[src/rtl/ex_issue_scoreboard.sv]
// Execute-stage issue controller: tracks in-flight scalar, vector and CC writes
// and decides per cycle whether the decode instruction issues, stalls or is squashed.
module ex_issue_scoreboard #(
  parameter int unsigned NUM_REGS      = 16,
  parameter int unsigned NUM_VREGS     = 64,
  parameter int unsigned CC_CNT_MAX    = 3,
  parameter int unsigned FLUSH_DEPTH   = 2,
  localparam int unsigned REG_ID_WIDTH  = $clog2(NUM_REGS),
  localparam int unsigned VREG_ID_WIDTH = $clog2(NUM_VREGS),
  localparam int unsigned CC_WIDTH      = $clog2(CC_CNT_MAX + 1),
  localparam int unsigned FLUSH_WIDTH   = $clog2(FLUSH_DEPTH + 1),
  localparam int unsigned PCNT_WIDTH    = $clog2(NUM_REGS + 1)
) (
  input  logic                     I_CLOCK,
  input  logic                     I_RESET,
  input  logic                     I_LOCK,
  input  logic                     I_DE_Valid,
  input  logic [REG_ID_WIDTH-1:0]  I_Src1Idx,
  input  logic [REG_ID_WIDTH-1:0]  I_Src2Idx,
  input  logic                     I_Src1Use,
  input  logic                     I_Src2Use,
  input  logic [VREG_ID_WIDTH-1:0] I_VSrc1Idx,
  input  logic [VREG_ID_WIDTH-1:0] I_VSrc2Idx,
  input  logic                     I_VSrc1Use,
  input  logic                     I_VSrc2Use,
  input  logic [REG_ID_WIDTH-1:0]  I_DestRegIdx,
  input  logic                     I_RegWEn,
  input  logic [VREG_ID_WIDTH-1:0] I_DestVRegIdx,
  input  logic                     I_VRegWEn,
  input  logic                     I_CCWEn,
  input  logic                     I_CCUse,
  input  logic                     I_GPUStallSignal,
  input  logic                     I_BranchTaken,
  input  logic                     I_WB_Valid,
  input  logic                     I_WB_RegWEn,
  input  logic                     I_WB_VRegWEn,
  input  logic                     I_WB_CCWEn,
  input  logic [REG_ID_WIDTH-1:0]  I_WB_DestRegIdx,
  input  logic [VREG_ID_WIDTH-1:0] I_WB_DestVRegIdx,
  output logic                     O_Issue_Signal,
  output logic                     O_Stall_Signal,
  output logic                     O_Kill_Signal,
  output logic                     O_Flush,
  output logic [CC_WIDTH-1:0]      O_CCPending,
  output logic [PCNT_WIDTH-1:0]    O_PendingCount
);

  logic [NUM_REGS-1:0]    pend_q, pend_d;
  logic [NUM_VREGS-1:0]   vpend_q, vpend_d;
  logic [CC_WIDTH-1:0]    cc_cnt_q, cc_cnt_d;
  logic [FLUSH_WIDTH-1:0] flush_cnt_q, flush_cnt_d;
  logic [PCNT_WIDTH-1:0]  pend_cnt_q, pend_cnt_d;

  logic hazard;
  logic flush_active;
  logic cc_inc;
  logic cc_dec;

  // Hazards look only at registered state; a retiring write unblocks next cycle.
  always_comb begin
    hazard = 1'b0;
    if (I_Src1Use && pend_q[I_Src1Idx])       hazard = 1'b1;
    if (I_Src2Use && pend_q[I_Src2Idx])       hazard = 1'b1;
    if (I_VSrc1Use && vpend_q[I_VSrc1Idx])    hazard = 1'b1;
    if (I_VSrc2Use && vpend_q[I_VSrc2Idx])    hazard = 1'b1;
    if (I_RegWEn && pend_q[I_DestRegIdx])     hazard = 1'b1;
    if (I_VRegWEn && vpend_q[I_DestVRegIdx])  hazard = 1'b1;
    if (I_CCUse && (cc_cnt_q != '0))          hazard = 1'b1;
    if (I_CCWEn && (cc_cnt_q == CC_WIDTH'(CC_CNT_MAX))) hazard = 1'b1;
  end

  assign flush_active   = (flush_cnt_q != '0);
  assign O_Kill_Signal  = I_DE_Valid & flush_active;
  assign O_Issue_Signal = I_LOCK & I_DE_Valid & ~flush_active & ~hazard & ~I_GPUStallSignal;
  assign O_Stall_Signal = I_DE_Valid & ~flush_active & ~O_Issue_Signal;

  assign cc_inc = O_Issue_Signal & I_CCWEn;
  assign cc_dec = I_WB_Valid & I_WB_CCWEn & (cc_cnt_q != '0);

  always_comb begin
    pend_d  = pend_q;
    vpend_d = vpend_q;
    // Clear first so a same-index set from the issuing instruction wins.
    if (I_WB_Valid && I_WB_RegWEn)  pend_d[I_WB_DestRegIdx]   = 1'b0;
    if (I_WB_Valid && I_WB_VRegWEn) vpend_d[I_WB_DestVRegIdx] = 1'b0;
    if (O_Issue_Signal && I_RegWEn)  pend_d[I_DestRegIdx]   = 1'b1;
    if (O_Issue_Signal && I_VRegWEn) vpend_d[I_DestVRegIdx] = 1'b1;
  end

  always_comb begin
    cc_cnt_d = cc_cnt_q;
    if (cc_inc && !cc_dec)      cc_cnt_d = cc_cnt_q + CC_WIDTH'(1);
    else if (cc_dec && !cc_inc) cc_cnt_d = cc_cnt_q - CC_WIDTH'(1);
  end

  always_comb begin
    flush_cnt_d = flush_cnt_q;
    if (I_LOCK) begin
      if (I_BranchTaken)     flush_cnt_d = FLUSH_WIDTH'(FLUSH_DEPTH);
      else if (flush_active) flush_cnt_d = flush_cnt_q - FLUSH_WIDTH'(1);
    end
  end

  always_comb begin
    pend_cnt_d = '0;
    for (int i = 0; i < NUM_REGS; i++) begin
      pend_cnt_d = pend_cnt_d + PCNT_WIDTH'(pend_d[i]);
    end
  end

  always_ff @(negedge I_CLOCK or posedge I_RESET) begin
    if (I_RESET) begin
      pend_q      <= '0;
      vpend_q     <= '0;
      cc_cnt_q    <= '0;
      flush_cnt_q <= '0;
      pend_cnt_q  <= '0;
    end else begin
      pend_q      <= pend_d;
      vpend_q     <= vpend_d;
      cc_cnt_q    <= cc_cnt_d;
      flush_cnt_q <= flush_cnt_d;
      pend_cnt_q  <= pend_cnt_d;
    end
  end

  assign O_Flush        = flush_active;
  assign O_CCPending    = cc_cnt_q;
  assign O_PendingCount = pend_cnt_q;

endmodule

[config.mk]
export PLATFORM = ihp-sg13g2
export DESIGN_NAME = ex_issue_scoreboard
export DESIGN_NICKNAME = d
export VERILOG_FILES = /design/src/rtl/ex_issue_scoreboard.sv
export SDC_FILE = /design/constraint.sdc
export NUM_CORES = 1
export LEC_CHECK = 0
export BUFFER_PORTS_ARGS = -buffer_cell sg13g2_buf_1
export CAP_MARGIN = 20
export CORE_AREA = 17 17 166 169
export DETAILED_ROUTE_END_ITERATION = 10
export DIE_AREA = 0 0 183 186
export PLACE_DENSITY_LB_ADDON = 0.3
export SYNTH_ARGS = -nofsm -noshare
export SYNTH_HDL_FRONTEND = slang
export SYNTH_SLANG_ARGS = --single-unit
export TNS_END_PERCENT = 1
[constraint.sdc]
create_clock -name I_CLOCK -period 6.05 [get_ports I_CLOCK]
set_input_delay 0.3025 -clock I_CLOCK [delete_from_list [all_inputs] [get_ports I_CLOCK]]
set_output_delay 0.3025 -clock I_CLOCK [all_outputs]
set_load 0.02 [all_outputs]
==> flow_metrics.py <==
metrics = {
    "run_status": {
        "status": "complete, but fails checks",
        "violations": "fanout limit",
    },
    "finish": {
        "areaGrowthSynthToFinish_pct": 20.88,
        "finalInstanceArea_um2": 15700,
        "fin_cells": 1106,
        "num_antenna_cells": 0,
        "final_nets": 1159,
        "fill_cells": 1007,
        "drive_above_1_share_pct": 8.951,
        "fin_util_pct": 71.81,
    },
    "die": {
        "num_rows": 39,
        "num_tap_cells": 0,
        "die-area_um2": 34040,
        "fp.dieH_um": 186,
        "die_x_um": 183,
        "ioPinCount": 69,
        "core_area_um2": 21870,
        "start_util_pct": 59.41,
    },
    "critical_path": {
        "critPathSlowestCell": "xnor2_1",
        "critPathArrivalTime_ps": 3100,
        "endpoint_kind": "flip-flop",
        "rr_worst_depth": 18,
        "start_kind": "primary input",
        "slowest_delay_ps": 240,
        "path_depth": 19,
        "crit_type": "in2reg",
        "path_common_cell": "a221oi_1",
        "crit_chain": "buf_4, buf_16, mux4_1, nor4_1, nor4_1, a221oi_1, and3_2, buf_1, and3_1, or4_2, xnor2_1, xnor2_1, nand2_1, a221oi_1, nand3_1, buf_1, and2_1, a221oi_1, a221oi_1",
        "required_ps": 3200,
        "critical_path.top_delay_family": "simple AND/OR/NAND/NOR gates",
        "critical_path.max_fanout": 8,
        "critPathBufInv": 4,
    },
    "global_routing": {
        "metal4_usage_pct": 0.9515,
        "grt_pass1_wl_um": 53290,
        "grt_usage_pct": 13.85,
        "busiest_layer": "Metal2",
        "grt_pass1_vias": 7450,
        "use_metal2_pct": 33.06,
        "antenna_found_initial": 0,
        "grt_max_degree": 17,
        "overflow": 0,
        "metal3_usage_pct": 22.50,
    },
    "power_and_ir_drop": {
        "p_leak_nw": 491.0,
        "ir_drop_uv": 3266,
        "power_density_nw_per_um2": 118.7,
    },
    "clocking": {
        "cts_max_level": 4,
        "clk_latency_ps": 320,
        "tritoncts": "done",
        "cts_buffers": 17,
        "hold_buffers": 0,
        "cts_max_path_buffers": 2,
        "cts.sinks": 89,
        "cts.reportedPaths.clkPinSlew_ps": 30,
        "cts_root_buf": "buf_8",
    },
    "yosys": {
        "synth_largest_area_cell": "dfrbpq_1",
        "yosys_warnings": 1,
        "synth_top_area_share_pct": 33.57,
        "ys.flop_type": "dfrbpq_1",
        "synth_nets": 894,
        "synth_cells": 836,
        "yosysSeqAreaShare_pct": 33.57,
        "ys_ff_latch": 89,
        "synthTopCellsByArea": "dfrbpq_1 34%, mux4_1 13%, o21ai_1 12%, mux2_1 3.6%, buf_1 3.0%",
        "synth_area_per_cell_um2": 15.54,
        "netlist_area_um2": 12990,
        "ys_types": 41,
    },
    "route": {
        "avgRoutedWirePerCell_um": 32.62,
        "routed-wl-metal4_um": 4115,
        "remaining_drc_errors": 0,
        "ant_nets": 0,
        "drtPass1Iterations": 7,
        "vias": 8208,
        "drt_iter0_markers": 781,
        "metal3_length_um": 16120,
        "metal2Wirelength_um": 15420,
        "wirelength_um": 36080,
        "drt-vias-per-instance": 7.421,
    },
    "place": {
        "portBuffers": 68,
        "placed_cell_area_um2": 14030,
        "gp_congestion": 0.5909,
        "post-dp-hpwl_um": 26650,
        "place_inst": 983,
    },
    "timing": {
        "clock_skew_ps": 23.95,
        "drv_fanout": 1,
        "tightest_slew_ps": 717.0,
        "setup_violations": 0,
        "max_slew_margin_pct": 71.41,
        "hold_violations": 0,
        "slew_violations": 0,
        "fin_setup_tns_ps": 0,
    },
    "flow_run": {
        "cap_violations": 0,
    },
    "hold_path": {
        "min_path_type": "reg2reg",
        "min_path_cells": 2,
    },
}
[layer usage]
metal,part of all wire [%],vias up
Metal1,-,3687
Metal2,43,3737
Metal3,45,732
Metal4,11,52
Metal5,1.2,-
[cells in the mapped netlist, types with 14 or more instances]
| master | instances |
|---|---|
| and2_1 | 21 |
| nand4_1 | 21 |
| a22oi_1 | 25 |
| xnor2_1 | 15 |
| buf_2 | 14 |
| o21ai_1 | 168 |
| nand2b_1 | 35 |
| dfrbpq_1 | 89 |
| buf_1 | 54 |
| nor3_1 | 15 |
| nor2b_1 | 24 |
| buf_4 | 15 |
| inv_1 | 29 |
| mux4_1 | 44 |
| nor2_1 | 42 |
| nand2_1 | 49 |
| nand3_1 | 26 |
| mux2_1 | 26 |
| a21oi_1 | 27 |
[state kept, by name, indices dropped and copies added, names as in the netlist]
register,cells
vpend_q,64
O_CCPending,2
O_PendingCount,5
flush_cnt_q,2
pend_q,16
[kinds of logic after synthesis]
group / count (synthesis) / synth area share (%)
flops: 89 / 33.57
simple gates: 288 / 20.48
buf+inv: 121 / 8.479
xor+xnor: 20 / 2.235
compound gates: 247 / 18.54
mux: 71 / 16.69
[worst reg2reg max path, delay by kind of cell (launching register included)]
| kind | cells | stage delay [ps] |
|---|---|---|
| AOI/OAI and AO/OA | 6 | 830 |
| and+or+nand+nor | 6 | 800 |
| xor gates and xnor gates | 2 | 410 |
| muxes | 2 | 380 |
| DFF | 1 | 240 |
| buffers and inverters | 2 | 190 |
[timing repair]
| action | 4_1_cts | 5_1_grt |
|---|---|---|
| hold endpoints to repair | 0 | 0 |
| pin swaps | 1 | 27 |
| resized for setup | 0 | 53 |
| setup endpoints to repair | 1 | 4 |
| setup buffers | 2 | 10 |
| gates cloned | 0 | 0 |
[path summary, 6_finish.rpt]
kind	from	endpoint	slack, ps
worst max register to register	vpend_q[20]$_DFF_NP0_	O_PendingCount[3]$_DFF_NP0_	3020
worst min register to register	flush_cnt_q[0]$_DFFE_NP0P_	flush_cnt_q[0]$_DFFE_NP0P_	320
worst max-delay path	I_VSrc2Idx[2]	O_PendingCount[3]$_DFF_NP0_	90
worst min-delay path	flush_cnt_q[0]$_DFFE_NP0P_	flush_cnt_q[0]$_DFFE_NP0P_	320
max in group asynchronous	I_RESET	O_CCPending[0]$_DFFE_NP0P_	1840
min in group asynchronous	I_RESET	vpend_q[8]$_DFF_NP0_	3400
[power by group]
part	switching, W	internal, W
Clock	0.000290	0.000446
Sequential	0.0000195	0.000832
Combinational	0.000142	0.000134
[cell type report]
type	count	area, µm²	area share, %
multi-input cells	626	7655	48.75
repair buffers	247	2239	14.26
flip-flops and latches	89	4360	27.77
clock buffers	17	749.3	4.772
inverters	31	176.0	1.121
clock inverters	96	522.5	3.328
[cells in the final DEF, fill, tap and decap left out, types with 22 or more instances in the layout]
cell      netlist  routed
nor2b_1        24      22
nand3_1        26      26
dfrbpq_1       89      89
mux2_1         26      26
inv_1          29     123
nand2b_1       35      35
buf_1          54     196
o21ai_1       168     168
mux4_1         44      44
a22oi_1        25      25
nor2_1         42      41
nand2_1        49      49
buf_2          14      25
a21oi_1        27      23
[per-stage QoR]
stage	power, W	setup slack, ps	hold slack [ps]
floorplan	0.001099	56.73	275.3
global placement	0.001168	-120.9	290.2
detailed placement	0.001176	-255.9	314.4
CTS	0.001839	52.29	320.9
global route	0.001933	-36.34	348.4
finish	0.001864	90.54	317.0
No activity file was read; power rests on OpenSTA's default activity.
